===== src/rtl/pc_unit.sv =====
// Program-counter unit for the fetch stage: next-PC arbitration between trap,
// mret, redirect, stall and sequential flow, plus EPC and a circular return-address stack.
module pc_unit #(
    parameter int              XLEN      = 32,
    parameter logic [XLEN-1:0] RESET_VEC = '0,
    parameter logic [XLEN-1:0] TRAP_VEC  = XLEN'('h100),
    parameter int              RAS_DEPTH = 4
) (
    input  logic            clk,
    input  logic            rst_n,
    input  logic            stall_i,
    input  logic            redirect_i,
    input  logic [XLEN-1:0] redirect_pc_i,
    input  logic            call_i,
    input  logic            ret_i,
    input  logic            trap_i,
    input  logic            mret_i,
    output logic [XLEN-1:0] pc_o,
    output logic [XLEN-1:0] pc_plus4_o,
    output logic [XLEN-1:0] epc_o,
    output logic            misalign_o,
    output logic [XLEN-1:0] ras_top_o,
    output logic            ras_empty_o
);

    localparam int PW = $clog2(RAS_DEPTH);
    localparam int CW = PW + 1;

    typedef enum logic [2:0] {
        SRC_SEQ,
        SRC_HOLD,
        SRC_REDIR,
        SRC_MISALIGN,
        SRC_MRET,
        SRC_TRAP
    } src_e;

    src_e            src;
    logic [XLEN-1:0] pc_q, pc_n;
    logic [XLEN-1:0] epc_q, epc_n;
    logic            mis_q, mis_n;
    logic [XLEN-1:0] redirect_aligned;

    logic [XLEN-1:0] ras_mem [RAS_DEPTH];
    logic [PW-1:0]   ras_ptr, ras_ptr_n, ras_waddr;
    logic [CW-1:0]   ras_cnt, ras_cnt_n;
    logic            ras_push, ras_pop, ras_we;

    assign pc_plus4_o       = pc_q + XLEN'(4);
    assign redirect_aligned = redirect_pc_i & ~XLEN'(1);

    // NOTE: every signal driven here gets a default first so no latch is inferred.
    always_comb begin
        src = SRC_SEQ;
        if (trap_i)                             src = SRC_TRAP;
        else if (mret_i)                        src = SRC_MRET;
        else if (redirect_i && redirect_pc_i[1]) src = SRC_MISALIGN;
        else if (redirect_i)                    src = SRC_REDIR;
        else if (stall_i)                       src = SRC_HOLD;

        pc_n  = pc_plus4_o;
        epc_n = epc_q;
        mis_n = mis_q;
        unique case (src)
            SRC_TRAP: begin
                pc_n  = TRAP_VEC;
                epc_n = pc_q;
                mis_n = 1'b0;
            end
            SRC_MRET: begin
                pc_n  = epc_q;
                mis_n = 1'b0;
            end
            SRC_MISALIGN: begin
                pc_n  = TRAP_VEC;
                epc_n = redirect_aligned;
                mis_n = 1'b1;
            end
            SRC_REDIR: pc_n = redirect_aligned;
            SRC_HOLD:  pc_n = pc_q;
            default:   pc_n = pc_plus4_o;
        endcase
    end

    // Call+return on a non-empty stack rewrites the top in place; on an empty
    // stack the pop is a no-op, so it degenerates to a plain push.
    always_comb begin
        ras_push  = (src == SRC_REDIR) && call_i;
        ras_pop   = (src == SRC_REDIR) && ret_i;
        ras_ptr_n = ras_ptr;
        ras_cnt_n = ras_cnt;
        ras_waddr = ras_ptr;
        ras_we    = 1'b0;
        if (ras_push && ras_pop && ras_cnt != '0) begin
            ras_we = 1'b1;
        end else if (ras_push) begin
            ras_ptr_n = ras_ptr + PW'(1);
            ras_waddr = ras_ptr + PW'(1);
            ras_we    = 1'b1;
            if (ras_cnt != CW'(RAS_DEPTH)) ras_cnt_n = ras_cnt + CW'(1);
        end else if (ras_pop && ras_cnt != '0) begin
            ras_ptr_n = ras_ptr - PW'(1);
            ras_cnt_n = ras_cnt - CW'(1);
        end
    end

    // NOTE: sequential state uses non-blocking assignments only.
    always_ff @(posedge clk) begin
        if (!rst_n) begin
            pc_q    <= RESET_VEC;
            epc_q   <= '0;
            mis_q   <= 1'b0;
            ras_ptr <= '0;
            ras_cnt <= '0;
        end else begin
            pc_q    <= pc_n;
            epc_q   <= epc_n;
            mis_q   <= mis_n;
            ras_ptr <= ras_ptr_n;
            ras_cnt <= ras_cnt_n;
        end
    end

    // NOTE: the stack storage is not reset; the count alone marks entries valid.
    always_ff @(posedge clk) begin
        if (rst_n && ras_we) ras_mem[ras_waddr] <= pc_plus4_o;
    end

    assign pc_o        = pc_q;
    assign epc_o       = epc_q;
    assign misalign_o  = mis_q;
    assign ras_empty_o = (ras_cnt == '0);
    assign ras_top_o   = ras_empty_o ? '0 : ras_mem[ras_ptr];

endmodule


===== config.mk =====
export PLATFORM = ihp-sg13g2
export DESIGN_NAME = pc_unit
export DESIGN_NICKNAME = d
export VERILOG_FILES = /design/src/rtl/pc_unit.sv
export SDC_FILE = /design/constraint.sdc
export NUM_CORES = 1
export LEC_CHECK = 0
export ABC_AREA = 0
export BUFFER_PORTS_ARGS = -buffer_cell sg13g2_buf_2
export CORE_MARGIN = 30
export CORE_UTILIZATION = 45
export CTS_CLUSTER_DIAMETER = 100
export DETAILED_ROUTE_END_ITERATION = 16
export PLACE_DENSITY = 0.67
export SLEW_MARGIN = 30
export SYNTH_ARGS = -nofsm -noshare
export SYNTH_HDL_FRONTEND = slang
export SYNTH_SLANG_ARGS = --single-unit

===== constraint.sdc =====
create_clock -name clk -period 1.5 [get_ports clk]
set_input_delay 0.075 -clock clk [delete_from_list [all_inputs] [get_ports clk]]
set_output_delay 0.075 -clock clk [all_outputs]
set_load 0.1 [all_outputs]

### After elaboration in Yosys (flattened, before gate mapping)

Memory sizes are Yosys's and may differ from the RTL's. A register that Yosys moved wholly into a read port is not among the register bits.
Cells that the tools add are included.

* bits in registers: 70
* logic and storage cells: 57
* input port bits: 40
* memory bits (writable): 128
* memories: 1

Memories
* ras_mem: words 4, bits a word 32, rd ports 1, clocked after Yosys merged registers in 1, wr ports 1, line 44 `logic [XLEN-1:0] ras_mem [RAS_DEPTH];`

* reduce and logical (&&, ||, !) cells: 16
* $add $sub $neg: 5
* eq/ne operators: 7
* muxes and demuxes: 22
* bitwise gates (word level): 1

Operators by type and width (number)
* 32-bit case mux with 4 select lines: 1
* 32-bit case mux with 2 select lines: 1
* 32-bit by 3-bit adder with 32-bit output, second input constant: 1
* 32-bit two-way mux: 1
* 2-bit two-way mux: 8
* 3-bit two-way mux: 5
* 1-bit logical AND: 7
* 3-bit by 2-bit equality test with 1-bit output, second input constant: 2
* 3-bit equality test, second input constant: 2
* 2-bit nonzero test: 3
* 1-bit two-way mux: 5
* 2-bit OR reduction: 2
* 3-bit by 1-bit adder with 3-bit output, second input constant: 1
* 3-bit by 1-bit equality test with 1-bit output, second input constant: 1
* 3-bit logical NOT: 1
* 3-bit != test, second input constant: 1
* 3-bit AND reduction: 1
* 3-bit nonzero test: 1
* 3-bit by 1-bit subtractor with 3-bit output, second input constant: 1
* 2-bit by 1-bit adder with 2-bit output, second input constant: 1
* 2-bit by 1-bit != test with 1-bit output, second input constant: 1
* 1-bit case mux with 2 select lines: 1
* 2-bit AND reduction: 1
* 2-bit by 1-bit subtractor with 2-bit output, second input constant: 1
* 1-bit NOT: 1

### Logic depth before layout (Yosys ltp)

Gate-level depths: netlist (run 1).

* depth after elaboration: 13
* gate-level depth with buffers: 10
* depth with buffers taken out: 6

### Worst setup path before layout (run 1)

Ideal clock, no wire load.

* kind: register -> register
* start point: reg pc_q[3] (netlist: pc_o[3])
* end point: reg pc_q[12] (netlist: pc_o[12])
* setup slack: -462 ps
* data required time: 1374 ps
* stages on the path, launching flop included: 9
* library setup time: 126 ps
* arrival time: 1836 ps
* buffers on the path: 2
* clock period less this slack: 1962 ps
* path through: dfrbpq_1 buf_2 nand4_1 buf_2 nor4_1 xnor2_1 inv_1 nand2_1 a21oi_1

* cells in the longest elaborated chain, start to end: 2

RTL lines
* from (decl): line 39 `logic [XLEN-1:0] pc_q, pc_n;`
* from (signal assigned): line 116 `pc_q <= pc_n;`
* 32-bit by 3-bit adder with 32-bit output: line 49 `assign pc_plus4_o = pc_q + XLEN'(4);`
* named net pc_plus4_o[12]: line 19 `output logic [XLEN-1:0] pc_plus4_o,`
* 32-bit case mux with 4 select lines: line 64 `unique case (src)`

The timed path passes the listed nets, and every way through them passes these cells.
A chain may end at the register's enable or synchronous reset.

### Final worst setup path (run 1)

* start point: reg pc_q[9] (netlist: pc_o[9])
* end point: out pc_plus4_o[28]

* cells in the longest elaborated chain, start to end: 1

RTL lines (line)
* 32-bit by 3-bit adder with 32-bit output: 49
* to (decl): 19

No other way between the ends.

==> flow_metrics.env, run 1 <==
export IMPL_run_status="finished with violations"
export IMPL_violations="max-fanout violations, negative setup slack"
export IMPL_start_util=0.453
export IMPL_grt_overflow=0
export IMPL_clock_sinks=200
export IMPL_total_power_mw=13.1
export IMPL_synth_most_common_cell="dfrbpq_1"
export IMPL_fin_util=0.663
export IMPL_drt_pre_antenna_iters=5
export IMPL_cp_required_ns=1.42
export IMPL_yosysTopAreaCell="dfrbpq_1"
export IMPL_num_vias=9898
export IMPL_ys_ff_latch=200
export IMPL_use_metal2=0.220
export IMPL_finClkSkew_ns=0.00662
export IMPL_fin_ws_ns=-0.304
export IMPL_fanout_violations=1
export IMPL_taps=0
export IMPL_metal4_usage=0.00397
export IMPL_grtUsagemetal3=0.143
export IMPL_yosys_top_cells_area="dfrbpq_1 (52%), o21ai_1 (7.2%), mux4_1 (6.5%), nand2_1 (6.1%), buf_1 (3.7%)"
export IMPL_gp_congestion=0.534
export IMPL_synth_avg_cell_area_sq_um=17.2
export IMPL_wirelength_mm=48.0
export IMPL_ir_drop_mv=12.9
export IMPL_grt_first_pass_wirelength_mm=72.7
export IMPL_synthToLayoutAreaGrowth_pct=46.5
export IMPL_cp_endpoint="pc_plus4_o[28]"
export IMPL_clkTransAtPathRegs_ns=0.03
export IMPL_worstSetupStartpointType="flop"
export IMPL_syn_instance_count=1100
export IMPL_critPathLaunch="pc_o[9]"
export IMPL_critPathMaxFanout=4
export IMPL_min_period_ns=1.80
export IMPL_synth_comb_area_leader="compound AO/OA/AOI/OAI gates"
export IMPL_worstSetupPathType="reg -> out"
export IMPL_maxCapViolCount=0
export IMPL_hold_viol=0
export IMPL_synth_top_area_frac=0.518
export IMPL_cts_htree_levels=5
export IMPL_r2r_cells=11
export IMPL_synth_mux_area_frac=0.0780
export IMPL_grt_use_total=0.0897
export IMPL_yosys_area_share_simple=0.152
export IMPL_max_freq_ghz=0.554
export IMPL_cts_buffers=49
export IMPL_postRouteAntennaNets=0
export IMPL_nets=1747
export IMPL_critPathCaptureType="primary output"
export IMPL_holdWs_ns=0.0219
export IMPL_p_per_area_nw_per_um2=472
export IMPL_r2r_end="ras_mem[1][28]"
export IMPL_synth_xor_area_frac=0.0207
export IMPL_arrival_ns=1.73
export IMPL_post_route_period_util=1.20
export IMPL_clk_latency_ns=0.38
export IMPL_rsz0062_at_grt="yes"
export IMPL_syn_area_sq_um=18900
export IMPL_tritoncts="built"
export IMPL_drv_slew=0
export IMPL_synth_compound_area_frac=0.163
export IMPL_n_antenna_cell=0
export IMPL_grt_pass1_vias=10300
export IMPL_drt_initial_drc_count=600
export IMPL_tightestPinTransition_ns=0.378
export IMPL_avgRoutedWirePerCell_um=28.0
export IMPL_antenna_found_initial=0
export IMPL_portBuffers=168
export IMPL_coreArea_sq_um=41700
export IMPL_reg2reg_slack_ns=-0.06
export IMPL_grt_max_degree=17
export IMPL_ys_flop_type="dfrbpq_1"
export IMPL_drc_errors=0
export IMPL_die_width_um=265
export IMPL_die_y_um=265
export IMPL_dp_slack_ns=-0.0388
export IMPL_grt_busiest_layer="Metal2"
export IMPL_root_buffer="buf_8"
export IMPL_setup_viol=33
export IMPL_yosysWarnings=1
export IMPL_die_area_sq_um=70200
export IMPL_drive_gt1_frac=0.234
export IMPL_relSlewSlack=0.849
export IMPL_synth_common_cells="dfrbpq_1 (200), nand2_1 (159), o21ai_1 (150)"
export IMPL_ys_types=33
export IMPL_seq_area_frac_synth=0.518
export IMPL_via_per_inst=5.76
export IMPL_ioPinCount=170
export IMPL_clk_path_buf_depth=3
export IMPL_timing_rr_start="pc_o[9]"
export IMPL_rows=54
export IMPL_setup_tns_ns=-5.61
export IMPL_hold_class="in -> reg"
export IMPL_place_hpwl_mm=36.1
export IMPL_p_leak_nw=1120
==> where the power goes <==
part | switching [mW] | internal [mW] | total [mW]
clock | 1.68 | 3.21 | 4.90
combinational | 0.511 | 0.293 | 0.805
sequential | 0.0329 | 7.33 | 7.36
total | 2.23 | 10.8 | 13.1
==> sequential cells by signal, summed over array words and instances, names as in the netlist, named ones only <==
signal,flops
ras_mem,128
pc_o,32
misalign_o,1
ras_cnt,3
ras_ptr,2
epc_o,32
==> logic make-up (layout without fill, tap and decap cells) <==
group / count (synthesis) / count (layout)
muxes: 46 / 46
and+or+nand+nor: 341 / 341
other: 1 / 200
buffers and inverters: 180 / 598
xor gates and xnor gates: 27 / 27
DFF: 200 / 200
AOI/OAI and AO/OA: 305 / 305
==> final cells by class <==
type | count | area [sq um]
fillers | 1987 | 14000
flip-flops and latches | 200 | 9850
multi-input cells | 719 | 7900
repair buffers | 477 | 6470
clock buffers | 53 | 1530
tie cells | 200 | 1450
inverters | 60 | 437
clock inverters | 8 | 43.5
==> cell usage in the layout (no fill, tap or decap), types with 7 or more instances in the layout <==
cell	instances
a21o_1	8
a21oi_1	53
a221oi_1	32
a22oi_1	57
and2_1	36
buf_1	178
buf_16	58
buf_2	165
buf_4	24
buf_8	72
dfrbpq_1	169
dfrbpq_2	31
dlygate4sd3_1	33
inv_1	41
inv_2	10
inv_4	17
mux2_1	14
mux4_1	32
nand2_1	157
nand2b_1	8
nand3_1	21
nand4_1	18
nor2_1	36
nor2b_1	9
nor3_1	17
o21ai_1	150
or4_1	7
tiehi	200
xnor2_1	19
xor2_1	8
==> worst min path at each step <==
| stage | endpoint | depth (start not counted) | startpoint |
|---|---|---|---|
| after floorplan | pc_o[2] | 2 | redirect_pc_i[2] |
| after global placement | pc_o[2] | 3 | redirect_pc_i[2] |
| after detailed placement | pc_o[2] | 3 | redirect_pc_i[2] |
| after CTS | misalign_o | 4 | redirect_pc_i[1] |
| after global routing | misalign_o | 4 | redirect_pc_i[1] |
| final | misalign_o | 4 | redirect_pc_i[1] |
==> per-layer routing <==
| layer | wire length (um) | vias up |
|---|---|---|
| Metal1 | - | 5073 |
| Metal2 | 25200 | 4565 |
| Metal3 | 21000 | 260 |
| Metal4 | 1830 | 0 |
| Metal5 | 0 | - |
==> critical path, stage by stage (launching register included) <==
cell and delay, ns:
dfrbpq_2 0.18, nand4_1 0.16, buf_8 0.12, buf_8 0.07, nor4_2 0.14, buf_1 0.12, nand4_1 0.10, buf_2 0.12
xor2_1 0.11, buf_2 0.11, inv_4 0.04, buf_16 0.08
==> stage by stage <==
stage,std cells,instance area [sq um]
2_1_floorplan,1299,20600
3_3_place_gp,1522,24100
3_5_place_dp,1522,24100
4_1_cts,1733,27300
5_1_grt,1717,27700
6_report,1717,27700
==> what timing repair did <==
item,CTS,global route
gates resized for setup,47,89
hold endpoints to repair,39,0
hold buffers,33,0
setup buffers,117,41
endpoints found under the setup margin,60,140
pin swaps,57,59
No activity file was read; power rests on OpenSTA's default activity.
==> run 2: changes to the inputs <==
--- a/config.mk
+++ b/config.mk
@@ -11,7 +11,7 @@
 export CORE_UTILIZATION = 45
 export CTS_CLUSTER_DIAMETER = 100
 export DETAILED_ROUTE_END_ITERATION = 16
-export PLACE_DENSITY = 0.67
+export PLACE_DENSITY = 0.64
 export SLEW_MARGIN = 30
 export SYNTH_ARGS = -nofsm -noshare
 export SYNTH_HDL_FRONTEND = slang
==> run 2 against run 1 <==
Against the previous run:
- the run still ends with max-fanout violations, negative setup slack unresolved
- global-route usage shrank 0.091 points
- register-to-register slack lost 0.17 ns
- sequential cell count is the same
- sequential share of layout area grew 0.19 points
- die area is the same
- combinational power shrank 1%
- utilization shrank 0.36 points
- final cell count is essentially flat
- cell area shrank 0.54%
- critical path type unchanged
- largest cell class unchanged
- largest power group unchanged
==> flow_metrics.env, run 2 (same netlist as run 1, synthesis figures left out) <==
export IMPL_run_status="finished with violations"
export IMPL_violations="max-fanout violations, negative setup slack"
export IMPL_p_leak_nw=1130
export IMPL_clk_latency_ns=0.38
export IMPL_layout_commonest_cell="tiehi"
export IMPL_rsz0062_at_grt="yes"
export IMPL_portBuffers=168
export IMPL_tightestPinTransition_ns=0.283
export IMPL_ir_drop_mv=7.22
export IMPL_fin_util=0.660
export IMPL_cts_buffers=49
export IMPL_grt_first_pass_wirelength_mm=71.6
export IMPL_multi_input_area_sq_um=7870
export IMPL_worstSetupStartpointType="flop"
export IMPL_grt_max_degree=17
export IMPL_cts_htree_levels=5
export IMPL_max_freq_ghz=0.561
export IMPL_fin_area_sq_um=27500
export IMPL_drt_pre_antenna_iters=5
export IMPL_hold_class="in -> reg"
export IMPL_n_fill_cell=1964
export IMPL_arrival_ns=1.71
export IMPL_drt_initial_drc_count=545
export IMPL_nets=1749
export IMPL_synthToLayoutAreaGrowth_pct=45.7
export IMPL_clock_sinks=200
export IMPL_coreArea_sq_um=41700
export IMPL_cp_required_ns=1.42
export IMPL_clk_path_buf_depth=3
export IMPL_drc_errors=0
export IMPL_gp_congestion=0.539
export IMPL_rows=54
export IMPL_drive_gt1_frac=0.222
export IMPL_critPathCaptureType="primary output"
export IMPL_maxCapViolCount=0
export IMPL_wl_metal2_mm=24.2
export IMPL_post_route_period_util=1.19
export IMPL_hold_depth=4
export IMPL_die_area_sq_um=70200
export IMPL_num_vias=9836
export IMPL_tritoncts="built"
export IMPL_ioPinCount=170
export IMPL_wl_metal4_mm=1.67
export IMPL_n_antenna_cell=0
export IMPL_start_util=0.453
export IMPL_hold_viol=0
export IMPL_postRouteAntennaNets=0
export IMPL_fanout_violations=1
export IMPL_avgRoutedWirePerCell_um=27.7
export IMPL_fin_ws_ns=-0.281
export IMPL_min_period_ns=1.78
export IMPL_cp_cell_sequence="nand2_1, nor2_2, buf_2, nand4_1, xor2_1, buf_2, inv_4, buf_16"
export IMPL_drv_slew=0
export IMPL_relSlewSlack=0.887
export IMPL_setup_viol=36
export IMPL_top_register="ras_mem"
export IMPL_finClkSkew_ns=0.00717
export IMPL_metal3_length_mm=21.6
export IMPL_grt_pass1_vias=10200
export IMPL_wirelength_mm=47.5
export IMPL_final_cell_mix="tiehi (200), buf_1 (190), dfrbpq_1 (169)"
export IMPL_placed_area_sq_um=24100
export IMPL_p_per_area_nw_per_um2=474
export IMPL_worstSetupPathType="reg -> out"
export IMPL_antenna_found_initial=0
export IMPL_die_y_um=265
export IMPL_grt_overflow=0
export IMPL_root_buffer="buf_8"
export IMPL_max_stage_delay_ns=0.22
export IMPL_critPathMaxFanout=5
export IMPL_taps=0
export IMPL_path_common_cell="buf_2"
export IMPL_die_width_um=265
export IMPL_register_area_sq_um=9850
export IMPL_clkTransAtPathRegs_ns=0.03
export IMPL_grt_use_total=0.0888
export IMPL_place_hpwl_mm=36.3
export IMPL_r2r_cells=15
export IMPL_via_per_inst=5.73
export IMPL_largest_register_ff_count=128
export IMPL_crit_slowest_cell="dfrbpq_2"
[run 2: per-stage QoR]
| stage | TNS (ns) | hold slack (ns) | setup slack, ns | total power [mW] | instances |
|---|---|---|---|---|---|
| CTS | -4.09 | 0.00289 | -0.225 | 13.1 | 1707 |
| global placement | 0 | 0.261 | 0.0446 | 8.13 | 1523 |
| global route | -9.98 | 0.0192 | -0.370 | 13.4 | 1718 |
| finish | -5.51 | 0.0365 | -0.281 | 13.1 | 1718 |
| floorplan | -1.13 | 0.188 | -0.102 | 7.91 | 1299 |
| detailed placement | 0 | 0.275 | 0.0172 | 8.13 | 1523 |
[run 2: path summary, 6_finish.rpt]
check                        start              to  slack [ns]
setup / recovery           pc_o[6]  pc_plus4_o[28]       -0.28
hold / removal    redirect_pc_i[1]      misalign_o        0.04
setup reg to reg           pc_o[5]        pc_o[15]       -0.23
hold reg to reg     ras_mem[2][27]  ras_mem[2][27]        0.28
[run 2: area by class of cell]
type	instances	share of cell area
Sequential cell	200	0.358
Multi-Input combinational cell	719	0.286
Timing Repair Buffer	479	0.231
Clock buffer	52	0.0554
Tie cell	200	0.0527
Inverter	60	0.0163
Clock inverter	8	0.00158
[run 2: critical path, delay by kind of cell (launching register included)]
family                 cells  cell delay (ns)
XOR/XNOR                   1             0.14
buffers and inverters      4             0.38
flip-flops                 1             0.22
AND/OR/NAND/NOR            3             0.59
[run 2: what timing repair did]
| item | CTS | global route |
|---|---|---|
| pin swaps | 38 | 35 |
| gates cloned | 0 | 0 |
| endpoints found under the hold margin | 39 | 0 |
| hold buffers | 33 | 0 |
| setup endpoints to repair | 59 | 137 |
| resized for setup | 60 | 61 |
| setup buffers | 92 | 30 |
[run 2: where the power goes]
part           internal (mW)  total, mW  switching (mW)
combinational          0.288      0.796           0.507
sequential              7.33       7.36          0.0375
clock                   3.21       4.90            1.69
[run 2: routing by layer]
metal	part of all wire	track usage	vias to the layer above
Metal2	0.51	0.212	4524
Metal4	0.035	0.00273	4
Metal1	-	-	5069
Metal5	0.00027	0	-
Metal3	0.46	0.147	239
==> run 3: changes to the inputs <==
--- a/config.mk
+++ b/config.mk
@@ -9,7 +9,6 @@
 export BUFFER_PORTS_ARGS = -buffer_cell sg13g2_buf_2
 export CORE_MARGIN = 30
 export CORE_UTILIZATION = 45
-export CTS_CLUSTER_DIAMETER = 100
 export DETAILED_ROUTE_END_ITERATION = 16
 export PLACE_DENSITY = 0.64
 export SLEW_MARGIN = 30
==> constraint.sdc (replaced) <==
create_clock -name clk -period 1.9 [get_ports clk]
set_input_delay 0.095 -clock clk [delete_from_list [all_inputs] [get_ports clk]]
set_output_delay 0.095 -clock clk [all_outputs]
set_load 0.1 [all_outputs]
==> run 3 against run 2 <==
Against the previous run:
- the flow still finishes with violations (max-fanout violations, negative setup slack)
- highest routed layer is now Metal4
- cell area shrank 7.4%
- sequential cell count is the same
- sequential share of layout area grew 2.7 points
- largest cell class unchanged
==> flow_metrics.env, run 3 (same netlist as run 1, synthesis figures left out) <==
export IMPL_wirelength_mm=45.7
export IMPL_fin_util=0.611
export IMPL_rows=54
export IMPL_critPathMaxFanout=6
export IMPL_n_antenna_cell=0
export IMPL_gp_congestion=0.540
export IMPL_largest_register_ff_count=128
export IMPL_cts_htree_levels=5
export IMPL_top_register="ras_mem"
export IMPL_hold_viol=0
export IMPL_grt_max_degree=17
export IMPL_grt_pass1_vias=9723
export IMPL_nets=1690
export IMPL_ir_drop_mv=19.8
export IMPL_min_from="redirect_pc_i[1]"
export IMPL_die_width_um=265
export IMPL_fin_ws_ns=-0.0329
export IMPL_p_leak_nw=1190
export IMPL_fanout_violations=1
export IMPL_grt_overflow=0
export IMPL_worstSetupPathType="reg -> reg"
export IMPL_cp_required_ns=2.16
export IMPL_place_hpwl_mm=35.4
export IMPL_cp_cell_sequence="nand4_1, buf_2, nor2_2, buf_1, nand4_1, buf_1, buf_1, buf_1, buf_1, buf_1, buf_1, buf_1, buf_1, a221oi_1, nor3_1"
export IMPL_critPathLaunch="pc_o[14]"
export IMPL_run_status="finished with violations"
export IMPL_hold_class="in -> reg"
export IMPL_post_route_period_util=1.02
export IMPL_drt_initial_drc_count=478
export IMPL_grt_first_pass_wirelength_mm=67.0
export IMPL_grt_use_total=0.0836
export IMPL_finClkSkew_ns=0.00555
export IMPL_cts_buffers=49
export IMPL_die_y_um=265
export IMPL_postRouteAntennaNets=0
export IMPL_violations="max-fanout violations, negative setup slack"
export IMPL_tightestPinTransition_ns=0.368
export IMPL_total_power_mw=10.2
export IMPL_timing_rr_start="pc_o[14]"
export IMPL_root_buffer="buf_8"
export IMPL_clock_sinks=200
export IMPL_num_vias=9493
export IMPL_final_cell_mix="tiehi (200), dfrbpq_1 (190), buf_1 (176)"
export IMPL_min_period_ns=1.93
export IMPL_ioPinCount=170
export IMPL_path_common_cell="buf_1"
export IMPL_drt_pre_antenna_iters=4
export IMPL_relSlewSlack=0.853
export IMPL_drc_errors=0
export IMPL_maxCapViolCount=0
export IMPL_critPathCaptureType="flop"
export IMPL_clk_latency_ns=0.38
export IMPL_coreArea_sq_um=41700
export IMPL_setup_viol=1
export IMPL_arrival_ns=2.19
export IMPL_max_stage_delay_ns=0.22
export IMPL_clk_path_buf_depth=3
export IMPL_drv_slew=0
export IMPL_portBuffers=168
export IMPL_p_per_area_nw_per_um2=402
export IMPL_worstSetupStartpointType="flop"
export IMPL_taps=0
export IMPL_via_per_inst=5.73
export IMPL_start_util=0.453
export IMPL_antenna_found_initial=0
export IMPL_die_area_sq_um=70200
export IMPL_crit_slowest_cell="nand4_1"
export IMPL_clkTransAtPathRegs_ns=0.03
export IMPL_max_freq_ghz=0.517
export IMPL_tritoncts="built"
export IMPL_layout_commonest_cell="tiehi"
export IMPL_avgRoutedWirePerCell_um=27.6
export IMPL_synthToLayoutAreaGrowth_pct=35.0
export IMPL_drive_gt1_frac=0.176
[run 3: timing repair]
item                                    in CTS  in global routing
pin swaps                                   22                 16
resized for setup                           13                 23
hold buffers                                32                  0
endpoints found under the setup margin      29                 26
setup buffers                               35                 47
endpoints found under the hold margin       36                  0
[run 3: power breakdown]
part	switching, mW	internal [mW]
registers	0.0282	5.78
clock network	1.33	2.51
logic	0.389	0.199
total	1.75	8.49
[run 3: final cells by class]
class	count	area [sq um]
fillers	2148	16200
repair buffers	420	4530
multi-input cells	719	7820
clock buffers	49	1500
clock inverters	8	43.5
inverters	60	348
flip-flops and latches	200	9820
tie cells	200	1450
[run 3: worst paths after layout]
| check | endpoint | slack [ns] | depth (start not counted) |
|---|---|---|---|
| max reg2reg | pc_o[27] | -0.03 | 15 |
| min reg2reg | ras_mem[2][18] | 0.28 | 2 |
| max | pc_o[27] | -0.03 | 15 |
| min | misalign_o | 0.05 | 4 |
[run 3: per-stage QoR]
step	instance area [sq um]	setup slack, ns	instances	hold slack [ns]	setup TNS, ns
after floorplan	20400	0.0207	1299	0.208	0
after global placement	22700	0.105	1486	0.271	0
after detailed placement	22700	0.0657	1486	0.276	0
after CTS	25100	-0.0155	1610	0.00860	-0.0155
after global routing	25500	-0.125	1656	0.0140	-0.535
final	25500	-0.0329	1656	0.0452	-0.0329
[run 3: worst max-delay path, delay by kind of cell (launching register included)]
family	cells	cell delay (ns)
buffers and inverters	10	0.83
flip-flops	1	0.21
AO/OA/AOI/OAI	1	0.15
AND/OR/NAND/NOR	4	0.62
[run 3: metal layers]
metal,wire length [um],track usage,vias to the layer above
Metal1,-,-,4949
Metal5,0,0,-
Metal3,21400,0.143,175
Metal2,23100,0.196,4369
Metal4,1220,0.000310,0
